===== src/rtl/data_mem_arbiter.sv =====
// data_mem_arbiter: round-robin arbiter sharing one memory port between CPU single accesses and DMA bursts.
module data_mem_arbiter #(
    parameter int ADDR_W = 32,
    parameter int DATA_W = 32,
    parameter int LEN_W  = 4
) (
    input  logic              clk,
    input  logic              rst,
    input  logic              cpu_req,
    input  logic              cpu_we,
    input  logic [ADDR_W-1:0] cpu_addr,
    input  logic [DATA_W-1:0] cpu_wdata,
    output logic              cpu_gnt,
    output logic              cpu_rvalid,
    output logic [DATA_W-1:0] cpu_rdata,
    input  logic              dma_req,
    input  logic              dma_we,
    input  logic [ADDR_W-1:0] dma_addr,
    input  logic [LEN_W-1:0]  dma_len,
    input  logic [DATA_W-1:0] dma_wdata,
    output logic              dma_gnt,
    output logic              dma_rvalid,
    output logic [DATA_W-1:0] dma_rdata,
    output logic              dma_done,
    output logic              wr_en_mem,
    output logic [ADDR_W-1:0] add_mem,
    output logic [DATA_W-1:0] wrd_mem,
    input  logic [DATA_W-1:0] rdd_mem
);
    typedef enum logic [1:0] {IDLE, CPU, DMA} state_t;
    state_t state, state_n;
    logic [LEN_W-1:0] beat, len;
    logic [ADDR_W-1:0] base;
    logic we_l, last_dma, last_beat, elig_cpu, elig_dma;

    always_ff @(posedge clk) begin
        if (rst) state <= IDLE;
        else state <= state_n;
    end

    // A requester whose grant is just finishing is not eligible, which forces a gap between its accesses.
    always_comb begin
        last_beat = state == DMA && beat == len;
        elig_cpu = cpu_req && state != CPU;
        elig_dma = dma_req && !last_beat;
        state_n = (state == DMA && !last_beat) ? DMA :
                  (elig_cpu && elig_dma) ? (last_dma ? CPU : DMA) :
                  elig_cpu ? CPU : elig_dma ? DMA : IDLE;
        cpu_gnt = state == CPU;
        dma_gnt = state == DMA;
        wr_en_mem = cpu_gnt ? cpu_we : dma_gnt && we_l;
        add_mem = cpu_gnt ? cpu_addr : dma_gnt ? base + ADDR_W'(beat) : '0;
        wrd_mem = cpu_gnt ? cpu_wdata : dma_gnt ? dma_wdata : '0;
    end

    always_ff @(posedge clk) begin
        if (rst) begin
            beat <= '0;
            len <= '0;
            base <= '0;
            we_l <= 1'b0;
            last_dma <= 1'b1;
            cpu_rvalid <= 1'b0;
            dma_rvalid <= 1'b0;
            dma_done <= 1'b0;
            cpu_rdata <= '0;
            dma_rdata <= '0;
        end else begin
            cpu_rvalid <= cpu_gnt && !cpu_we;
            dma_rvalid <= dma_gnt && !we_l;
            dma_done <= last_beat;
            if (cpu_gnt && !cpu_we) cpu_rdata <= rdd_mem;
            if (dma_gnt && !we_l) dma_rdata <= rdd_mem;
            if (state_n == CPU) last_dma <= 1'b0;
            if (state_n == DMA && state != DMA) begin
                last_dma <= 1'b1;
                base <= dma_addr;
                len <= dma_len;
                we_l <= dma_we;
            end
            beat <= (state_n == DMA && state == DMA) ? beat + 1'b1 : '0;
        end
    end
endmodule


===== config.mk =====
export PLATFORM = asap7
export DESIGN_NAME = data_mem_arbiter
export DESIGN_NICKNAME = d
export VERILOG_FILES = /design/src/rtl/data_mem_arbiter.sv
export SDC_FILE = /design/constraint.sdc
export NUM_CORES = 1
export LEC_CHECK = 0
export BUFFER_PORTS_ARGS = -buffer_cell BUFx2_ASAP7_75t_R
export CORE_MARGIN = 1.5
export CORE_UTILIZATION = 50
export CORNER = WC
export CTS_CLUSTER_DIAMETER = 10
export DETAILED_ROUTE_END_ITERATION = 16
export GPL_ROUTABILITY_DRIVEN = 0
export PLACE_DENSITY = 0.82
export REMOVE_ABC_BUFFERS = 1
export SYNTH_ARGS = -nofsm -noshare
export SYNTH_HDL_FRONTEND = slang
export SYNTH_SLANG_ARGS = --single-unit

===== constraint.sdc =====
# times in ps, capacitances in fF
create_clock -name clk -period 610 [get_ports clk]
set_clock_uncertainty 20 [all_clocks]
set_input_delay 30.5 -clock clk [delete_from_list [all_inputs] [get_ports clk]]
set_output_delay 30.5 -clock clk [all_outputs]
set_load 1 [all_outputs]

==> results by group, run 1 <==
STA
  • Max Clock Freq: 1572 MHz
  • Final Max Tran Viols: 0
  • Final worst path period share: 1.043
  • Final setup viols: 15
  • Final setup margin: -26.06 ps
  • Hold Vio Cnt, Final: 0
  • Final TNS setup: -193.2 ps
  • Final min period: 636.1 ps
  • Max-slew headroom: 0.1906
  • RSZ-0062 raised after global routing: yes
  • Slew @ Worst Pin: 259.0 ps

Setup path
  • Crit path top cell by count: AO21x2
  • CP max FO: 10
  • Crit. End Element: primary output
  • Worst path arrival time: 586 ps
  • Req. time, crit path: 560 ps
  • Max stage delay on crit path: 95 ps
  • Kind of critical path: reg -> out
  • Critical Path, Cell by Cell: NOR2x1 > FAx1 > AO21x2 > AO21x2 > OR4x2 > XOR2x2 > AO22x1 > BUFx3
  • CP max stage cell: DFFHQNx1
  • Crit path launch type: register

Drt
  • Post-route DRC violation count: 0
  • Via count: 8349
  • Vias per Instance: 6.816
  • DRT iter0 DRCs: 183
  • WL/cell: 2.250 um
  • DR pass1 iterations: 4
  • Final antenna-violating net count: 0
  • DRT Wirelength: 2.756 mm

Global route
  • GRT overflow: 0
  • Number of global-route vias before repair: 7649
  • Pin count of the biggest net entering global routing: 83
  • First-pass GRT wire length: 4.087 mm
  • Total GRT Usage: 0.1129

Synth
  • Cells after Synth: 768
  • Ys flop type: DFFHQNx1
  • Top cells by count, synth: BUFx2, DFFHQNx1, NAND2x1
  • Sequential area share after synthesis: 0.3492
  • Ys async rst share: 0
  • Flip-flop and latch count after synthesis: 111
  • Top-count cell post-synth: BUFx2
  • Synth top area cells: DFFHQNx1, BUFx2, OA211x2, NAND2x1, AO22x1
  • Yosys cell types: 35
  • Avg Cell Area, Syn: 0.1207 um^2
  • Ys Warns: 1
  • Mapped Area: 92.69 um^2
  • Synth area leader: DFFHQNx1
  • Synth top area share: 0.3492

Floorplan
  • Initial Utilization: 0.5169
  • Placeable Area: 179.3 um^2
  • DIE WIDTH: 16.62 um
  • Rows: 49
  • Boundary Pins: 304
  • Die H: 16.62 um
  • Die area: 276.1 um^2

Pwr
  • Net Sw Frac: 0.3008
  • PwrDens: 3566 mW/mm^2
  • Pint: 307.4 uW
  • LEAKAGE: 1619 nW
  • Switching pwr: 132.9 uW
  • VDD IR max: 1807 uV
  • Clock share of power: 0.236
  • Combinational share of power: 0.303
  • Sequential share of power: 0.461

Cells and area
  • P&R area growth vs syn: 33.73%
  • Fin nets: 1293
  • # diodes: 0
  • Fraction of layout cells with a size suffix above 1: 0.6229
  • Finished Layout Cells: 1225

Clock tree
  • Clock sink count: 111
  • Clock Pin Slew Worst Setup and Hold Paths: 55 ps
  • Cts bufs inserted: 9
  • Clk root buf: BUFx4
  • Max clock buf depth: 2
  • Worst skew pair latency: 100 ps
  • H-tree depth: 3
  • TritonCTS clock tree: built

Placement
  • Post-placement cell count: 1007
  • Post-DP HPWL: 1.929 mm
  • # port buffers: 303

Flow run
  • Total of max-cap violations: 0

Outcome
  • Status: finished, violations left
  • Failing checks: setup timing

Hold path
  • Hold WC Path Type: in -> reg
[sequential cells by signal, summed over array words and instances, names as in the netlist]
signal,flops
cpu_rdata,32
state,2
dma_rvalid,1
cpu_rvalid,1
base,32
we_l,1
dma_rdata,32
last_dma,1
dma_done,1
beat,4
len,4
[layout make-up]
cell class	count	area [um^2]
Clock inverter	6	1.283
Sequential cell	111	32.38
Fill cell	881	55.37
Clock buffer	10	1.356
Multi-Input combinational cell	400	43.92
Timing Repair Buffer	519	38.53
Tap cell	98	2.858
Inverter	81	3.616
[cells by family (layout without fill, tap and decap cells)]
| family | after synthesis | in the layout | share of synthesized area |
|---|---|---|---|
| compound gates | 198 | 199 | 0.2597 |
| xor+xnor | 17 | 17 | 0.02942 |
| fa+ha+maj | 1 | 1 | 0.002202 |
| buf+inv | 258 | 616 | 0.1804 |
| flops | 111 | 111 | 0.3492 |
| simple gates | 183 | 183 | 0.1790 |
[worst max-delay path: cells and delay by family (launching register included)]
| kind | cells | cell delay (ps) |
|---|---|---|
| flip-flops | 1 | 95 |
| buffers and inverters | 1 | 27 |
| XOR/XNOR | 1 | 53 |
| AO/OA/AOI/OAI | 3 | 157 |
| adder cells (fa/ha/maj) | 1 | 49 |
| AND/OR/NAND/NOR | 2 | 102 |
[worst paths after layout]
check               from       endpoint  slack [ps]  cells past startpoint
max reg2reg     state[1]       base[13]         126                      6
max              base[0]    add_mem[18]         -26                      8
min          rdd_mem[16]  cpu_rdata[16]           5                      4
min reg2reg         we_l           we_l          98                      2
[power groups by stage]
stage,clock network [mW],registers (mW),logic (mW)
floorplan,0,0.211,0.0725
global placement,0,0.212,0.110
detailed placement,0,0.212,0.111
CTS,0.105,0.203,0.129
global route,0.109,0.205,0.140
finish,0.104,0.204,0.134
[placed cells by master, fill, tap and decap left out, types with 12 or more instances in the layout]
cell / Yosys / layout
BUFx2: 166 / 491
OA211x2: 101 / 101
DFFHQNx1: 111 / 110
AO32x1: 20 / 20
OAI21x1: 12 / 12
XOR2x2: 15 / 15
INVx1: 81 / 77
AO22x1: 42 / 42
BUFx3: 9 / 21
NAND2x1: 110 / 110
OR3x1: 26 / 23
[repair_timing]
action | 4_1_cts | 5_1_grt
hold buffers | 146 | 28
endpoints found under the setup margin | 25 | 26
gates resized for setup | 14 | 15
setup buffers | 19 | 9
cloned | 1 | 0
hold endpoints to repair | 107 | 35
pin swaps | 9 | 13
[routing by layer]
layer,global-route usage,part of all wire,vias to the layer above,wire length [um]
M1,-,-,3230,-
M2,0.2349,0.35,4289,963
M3,0.2120,0.45,706,1240
M4,0.07580,0.16,124,450
M5,0.03113,0.037,0,102
M6,0,0,0,0
M7,0,0,-,0
[metrics by stage]
step	hold WS [ps]	power [mW]	utilization	setup WS (ps)	instance area, um^2
after global placement	48.57	0.3223	0.5911	46.92	106.0
after global routing	-1.091	0.4541	0.6912	-44.71	123.9
after floorplan	1.822	0.2836	-	-138.8	79.50
final	4.722	0.4420	0.6912	-26.06	123.9
after CTS	0.03432	0.4370	0.6753	-21.91	121.1
after detailed placement	49.06	0.3232	0.5911	43.41	106.0
No activity file was read; power rests on OpenSTA's default activity.
==> inputs of run 2 (changes only) <==
==> constraint.sdc (replaced) <==
# times in ps, capacitances in fF
create_clock -name clk -period 610 [get_ports clk]
set_clock_uncertainty 20 [all_clocks]
set_input_delay 122 -clock clk [delete_from_list [all_inputs] [get_ports clk]]
set_output_delay 122 -clock clk [all_outputs]
set_load 1 [all_outputs]
==> run 2 against run 1 <==
Net effect:
- the run still ends with setup timing unresolved
- maximum frequency shrank 9.9%
- combinational power down 10%
- non-clock buffer count shrank 157
- power down 4.8%
- cell area is 9.4% lower
- critical path type unchanged
==> results by group, run 2 (synthesis results as in run 1) <==
Global route
  • Pin count of the biggest net entering global routing: 69 (was 83)
  • Total GRT Usage: 0.1062 (was 0.1129)
  • First-pass GRT wire length: 3.821 mm (was 4.087 mm)
  • GRT overflow: 0 (unchanged)
  • Number of global-route vias before repair: 7057 (was 7649)

Clock tree
  • Hold Buf Count CTS: 0 (was 146)
  • Clk root buf: BUFx4 (unchanged)
  • TritonCTS clock tree: built (unchanged)
  • H-tree depth: 3 (unchanged)
  • Clock Pin Slew Worst Setup and Hold Paths: 50 ps (was 55 ps)
  • Worst skew pair latency: 99 ps (was 100 ps)
  • Clock sink count: 111 (unchanged)
  • Cts bufs inserted: 9 (unchanged)
  • Max clock buf depth: 2 (unchanged)

Drt
  • Vias per Instance: 7.072 (was 6.816)
  • DRT Wirelength: 2.511 mm (was 2.756 mm)
  • DR pass1 iterations: 4 (unchanged)
  • DRT iter0 DRCs: 227 (was 183)
  • Final antenna-violating net count: 0 (unchanged)
  • WL/cell: 2.351 um (was 2.250 um)
  • Post-route DRC violation count: 0 (unchanged)
  • Via count: 7553 (was 8349)

STA
  • Max-slew headroom: 0.4666 (was 0.1906)
  • Slew @ Worst Pin: 170.7 ps (was 259.0 ps)
  • Final setup margin: -95.93 ps (was -26.06 ps)
  • Hold Vio Cnt, Final: 0 (unchanged)
  • RSZ-0062 raised after global routing: yes (unchanged)
  • Final setup viols: 29 (was 15)
  • Final worst path period share: 1.157 (was 1.043)
  • Final min period: 705.9 ps (was 636.1 ps)
  • Hold_ws: 25.79 ps (was 4.722 ps)
  • Max Clock Freq: 1417 MHz (was 1572 MHz)
  • Final Max Tran Viols: 0 (unchanged)

Setup path
  • Top Family by Delay on Critical Path: compound AO/OA/AOI/OAI gates (unchanged)
  • Crit. End Element: primary output (unchanged)
  • Worst path bufs/invs: 1 (unchanged)
  • CP max FO: 5 (was 10)
  • Max stage delay on crit path: 93 ps (was 95 ps)
  • Critical Path, Cell by Cell: NOR2x1 > FAx1 > AO21x2 > AO211x2 > OR3x1 > OR4x1 > AO32x1 > BUFx3 (was NOR2x1 > FAx1 > AO21x2 > AO21x2 > OR4x2 > XOR2x2 > AO22x1 > BUFx3)
  • Kind of critical path: reg -> out (unchanged)
  • Crit path launch type: register (unchanged)
  • Req. time, crit path: 468 ps (was 560 ps)
  • CP max stage cell: DFFHQNx1 (unchanged)
  • Worst path arrival time: 564 ps (was 586 ps)

Cells and area
  • Util after Layout: 0.6261 (was 0.6912)
  • Commonest non-fill, non-tap cell in the layout: BUFx2 (unchanged)
  • Fin nets: 1136 (was 1293)
  • Finished Cell Area: 112.3 um^2 (was 123.9 um^2)
  • P&R area growth vs syn: 21.13% (was 33.73%)
  • Fraction of layout cells with a size suffix above 1: 0.5577 (was 0.6229)
  • # diodes: 0 (unchanged)
  • Most frequent cells in the layout: BUFx2, DFFHQNx1, NAND2x1, OA211x2, INVx1 (was BUFx2, NAND2x1, DFFHQNx1, OA211x2, INVx1)
  • Fillers: 987 (was 881)
  • Top Registers: base x32, cpu_rdata x32, dma_rdata x32 (unchanged)

Floorplan
  • Placeable Area: 179.3 um^2 (unchanged)
  • Die area: 276.1 um^2 (unchanged)
  • Boundary Pins: 304 (unchanged)
  • DIE WIDTH: 16.62 um (unchanged)
  • Rows: 49 (unchanged)
  • Die H: 16.62 um (unchanged)
  • Initial Utilization: 0.5169 (unchanged)

Outcome
  • Failing checks: setup timing (unchanged)
  • Status: finished, violations left (unchanged)

Placement
  • Post-DP HPWL: 1.962 mm (was 1.929 mm)
  • # port buffers: 303 (unchanged)
  • Area after DPL: 108.1 um^2 (was 106.0 um^2)

Pwr
  • Sequential share of power: 0.480 (was 0.461)
  • LEAKAGE: 1484 nW (was 1619 nW)
  • Clock share of power: 0.235 (was 0.236)
  • Total power: 420.8 uW (was 442.0 uW)
  • VDD IR max: 1296 uV (was 1807 uV)
  • Pint: 299.9 uW (was 307.4 uW)
  • Combinational share of power: 0.285 (was 0.303)
  • PwrDens: 3748 mW/mm^2 (was 3566 mW/mm^2)
  • Net Sw Frac: 0.2836 (was 0.3008)
  • Switching pwr: 119.3 uW (was 132.9 uW)

Flow run
  • Total of max-cap violations: 0 (unchanged)

Hold path
  • Hold WC Path Type: in -> reg (unchanged)
run 2: cell count changes in the layout (fill, tap and decap cells not counted), moves of 2 or more:
cell / before / now
BUFx2: 491 / 327
BUFx3: 21 / 29
BUFx4f: 0 / 3
BUFx5: 4 / 1
BUFx6f: 3 / 6
INVx3: 3 / 1
OR3x1: 23 / 25
OR3x2: 3 / 1
run 2: area by class of cell:
cell class                      instances  area, um^2  area share
Multi-Input combinational cell        400       43.94      0.3914
Sequential cell                       111       32.37      0.2883
Tap cell                               98       2.858     0.02545
Inverter                               81       3.601     0.03208
Clock buffer                           14       1.735     0.01545
Timing Repair Buffer                  362       27.34      0.2435
Clock inverter                          2      0.4228    0.003766
run 2: repair_timing:
action / in CTS / in global routing
gates cloned: 1 / 0
hold endpoints to repair: 0 / 0
setup buffers: 15 / 2
setup endpoints to repair: 52 / 65
gates resized for setup: 28 / 3
pin swaps: 27 / 11
run 2: power groups by stage:
stage / combinational (mW) / sequential [mW] / clock (mW)
5_1_grt: 0.126 / 0.203 / 0.105
3_3_place_gp: 0.116 / 0.210 / 0
2_1_floorplan: 0.0725 / 0.211 / 0
4_1_cts: 0.120 / 0.202 / 0.0997
6_report: 0.120 / 0.202 / 0.0989
3_5_place_dp: 0.117 / 0.210 / 0
run 2: metrics by stage:
step / TNS (ps) / setup WS, ps / cells
4_1_cts: -2244 / -101.6 / 1066
3_3_place_gp: -1.437 / -1.244 / 1034
6_report: -2121 / -95.93 / 1068
2_1_floorplan: -3568 / -138.8 / 591
5_1_grt: -2955 / -126.5 / 1068
3_5_place_dp: -14.46 / -5.442 / 1034
run 2: worst reg2reg max path, delay by kind of cell, from the launching register on:
| family | cells | stage delay (ps) |
|---|---|---|
| AO/OA/AOI/OAI | 3 | 169 |
| buffers and inverters | 2 | 124 |
| AND/OR/NAND/NOR | 1 | 44 |
| flip-flops | 1 | 101 |
run 2: final timing paths:
path                            startpoint     endpoint  slack [ps]  cells past startpoint
worst min register to register    last_dma     state[0]          79                      2
worst min-delay path                   rst     state[1]          26                      2
worst max-delay path               beat[0]  add_mem[31]         -96                      8
worst max register to register    state[0]     base[10]         129                      6
run 2: metal layers:
| layer | track usage | routed length, um | vias up | share of wire |
|---|---|---|---|---|
| M7 | 0 | 0 | - | 0 |
| M6 | 0 | 0 | 2 | 0 |
| M5 | 0.04373 | 147 | 2 | 0.059 |
| M4 | 0.07496 | 425 | 129 | 0.17 |
| M3 | 0.1801 | 1018 | 603 | 0.41 |
| M2 | 0.2277 | 919 | 3901 | 0.37 |
| M1 | - | - | 2916 | - |
==> inputs of run 3 (changes only) <==
- PLACE_DENSITY: 0.82 -> 0.89
==> run 3 against run 2 <==
Net effect:
- the flow still finishes with violations (setup timing)
- global-route usage up 0.33 points
- clock power down 1%
- setup slack worse by 19 ps
- wire length up 3.7%
- largest power group unchanged
- core utilization up 0.75 points
- largest cell class unchanged
- critical path depth unchanged
- cell area up 1.2%
- clock-buffer cell count down 2
- critical endpoint unchanged
==> results by group, run 3 (synthesis results as in run 1) <==
Outcome
  • Status: finished, violations left (unchanged)
  • Failing checks: setup timing (unchanged)

Cells and area
  • Fraction of layout cells with a size suffix above 1: 0.5692 (was 0.5577)
  • Most frequent cells in the layout: BUFx2, DFFHQNx1, NAND2x1, OA211x2, INVx1 (unchanged)
  • Fillers: 935 (was 987)
  • Finished Layout Cells: 1080 (was 1068)
  • Top Registers: base x32, cpu_rdata x32, dma_rdata x32 (unchanged)
  • Area of the multi-input gates: 44.29 um^2 (was 43.94 um^2)
  • P&R area growth vs syn: 22.57% (was 21.13%)
  • Fin nets: 1148 (was 1136)
  • Commonest non-fill, non-tap cell in the layout: BUFx2 (unchanged)
  • # diodes: 0 (unchanged)
  • Finished Cell Area: 113.6 um^2 (was 112.3 um^2)
  • Register area: 32.37 um^2 (unchanged)

Clock tree
  • Clock Pin Slew Worst Setup and Hold Paths: 50 ps (about the same)
  • Max clock buf depth: 2 (unchanged)
  • Clk root buf: BUFx4 (unchanged)
  • TritonCTS clock tree: built (unchanged)
  • Cts bufs inserted: 9 (unchanged)
  • H-tree depth: 3 (unchanged)
  • Worst skew pair latency: 99 ps (about the same)
  • Clock sink count: 111 (unchanged)

Setup path
  • Req. time, crit path: 468 ps (about the same)
  • Max stage delay on crit path: 94 ps (was 93 ps)
  • Worst path bufs/invs: 1 (unchanged)
  • Critical Path, Cell by Cell: NOR2x1 > FAx1 > OA22x2 > AO211x2 > OR3x1 > OR4x1 > AO32x1 > BUFx3 (was NOR2x1 > FAx1 > AO21x2 > AO211x2 > OR3x1 > OR4x1 > AO32x1 > BUFx3)
  • Crit path launch type: register (unchanged)
  • Kind of critical path: reg -> out (unchanged)
  • CP max FO: 6 (was 5)
  • Top Family by Delay on Critical Path: compound AO/OA/AOI/OAI gates (unchanged)
  • Worst path arrival time: 583 ps (was 564 ps)
  • CP max stage cell: DFFHQNx1 (unchanged)
  • Crit. End Element: primary output (unchanged)

STA
  • Max Clock Freq: 1380 MHz (was 1417 MHz)
  • Final setup margin: -114.6 ps (was -95.93 ps)
  • RSZ-0062 raised after global routing: yes (unchanged)
  • Hold Vio Cnt, Final: 0 (unchanged)
  • Final setup viols: 30 (was 29)
  • Slew @ Worst Pin: 241.2 ps (was 170.7 ps)
  • Final Max Tran Viols: 0 (unchanged)
  • Final TNS setup: -2377 ps (was -2121 ps)
  • Max-slew headroom: 0.2462 (was 0.4666)
  • Final worst path period share: 1.188 (was 1.157)
  • Final min period: 724.6 ps (was 705.9 ps)

Drt
  • Via count: 7629 (was 7553)
  • DR pass1 iterations: 4 (unchanged)
  • DRT Wirelength: 2.605 mm (was 2.511 mm)
  • WL M4: 461 um (was 425 um)
  • Post-route DRC violation count: 0 (unchanged)
  • Vias per Instance: 7.064 (was 7.072)
  • M3 WL: 1.113 mm (was 1.018 mm)
  • WL/cell: 2.412 um (was 2.351 um)
  • M2 WL: 906 um (was 919 um)
  • Final antenna-violating net count: 0 (unchanged)
  • DRT iter0 DRCs: 164 (was 227)

Floorplan
  • Rows: 49 (unchanged)
  • Placeable Area: 179.3 um^2 (unchanged)
  • Die H: 16.62 um (unchanged)
  • Initial Utilization: 0.5169 (unchanged)
  • DIE WIDTH: 16.62 um (unchanged)
  • Die area: 276.1 um^2 (unchanged)
  • Boundary Pins: 304 (unchanged)

Pwr
  • PwrDens: 3721 mW/mm^2 (was 3748 mW/mm^2)
  • VDD IR max: 1820 uV (was 1296 uV)
  • Clock share of power: 0.232 (was 0.235)
  • Switching pwr: 122.5 uW (was 119.3 uW)
  • Pint: 298.6 uW (was 299.9 uW)
  • Sequential share of power: 0.477 (was 0.480)
  • Total power: 422.7 uW (was 420.8 uW)
  • Net Sw Frac: 0.2899 (was 0.2836)
  • LEAKAGE: 1514 nW (was 1484 nW)
  • Combinational share of power: 0.291 (was 0.285)

Global route
  • Pin count of the biggest net entering global routing: 66 (was 69)
  • Total GRT Usage: 0.1095 (was 0.1062)
  • First-pass GRT wire length: 3.898 mm (was 3.821 mm)
  • Number of global-route vias before repair: 7097 (was 7057)
  • GRT overflow: 0 (unchanged)

Placement
  • Post-DP HPWL: 2.036 mm (was 1.962 mm)
  • # port buffers: 303 (unchanged)
  • Post-placement cell count: 1041 (was 1034)
  • Area after DPL: 108.5 um^2 (was 108.1 um^2)

Hold path
  • Hold WC Path Type: in -> reg (unchanged)

Flow run
  • Total of max-cap violations: 0 (unchanged)
## run 3: repair_timing
item                                    CTS  global route
pin swaps                                22            19
gates cloned                              1             0
setup buffers                            17             7
hold buffers                              0             0
resized for setup                        41            10
endpoints found under the setup margin   64            65
## run 3: power by group through the flow
stage / Combinational [mW] / Clock, mW / Sequential [mW]
after floorplan: 0.0725 / 0 / 0.211
after global placement: 0.118 / 0 / 0.209
after detailed placement: 0.119 / 0 / 0.209
after CTS: 0.122 / 0.0991 / 0.202
after global routing: 0.129 / 0.104 / 0.203
final: 0.123 / 0.0979 / 0.202
## run 3: final cells by class
type                    instances  area share
multi-input cells             400      0.3899
inverters                      81     0.03157
clock buffers                  12     0.01322
flip-flops and latches        111      0.2849
clock inverters                 4    0.005518
repair buffers                374      0.2497
well taps                      98     0.02515
## run 3: worst paths after layout
kind	startpoint	to	slack, ps	cells past startpoint
worst max-delay path	base[0]	add_mem[31]	-115	8
worst min-delay path	rst	state[1]	27	2
worst max register to register	state[0]	base[13]	124	7
worst min register to register	last_dma	state[0]	87	2
## run 3: worst register-to-register path, stage delays in order, from the launching register on
cell	delay (ps)
DFFHQNx1	90
BUFx3	40
BUFx2	32
OA21x2	41
AO221x2	84
BUFx5	78
NAND2x1	36
OA211x2	42
## run 3: through the flow
step / hold WS (ps) / util / worst slack [ps]
floorplan: 83.94 / - / -138.8
global placement: 85.73 / 0.6052 / -12.75
detailed placement: 88.00 / 0.6052 / -17.79
CTS: 26.12 / 0.6293 / -113.3
global route: 23.37 / 0.6335 / -132.8
finish: 26.59 / 0.6335 / -114.6
## run 3: routing by layer
layer | vias up | share of wire | track usage
M2 | 3969 | 0.35 | 0.2235
M6 | 0 | 0 | 0
M4 | 107 | 0.18 | 0.08631
M7 | - | 0 | 0
M1 | 2939 | - | -
M5 | 2 | 0.047 | 0.03475
M3 | 612 | 0.43 | 0.1960
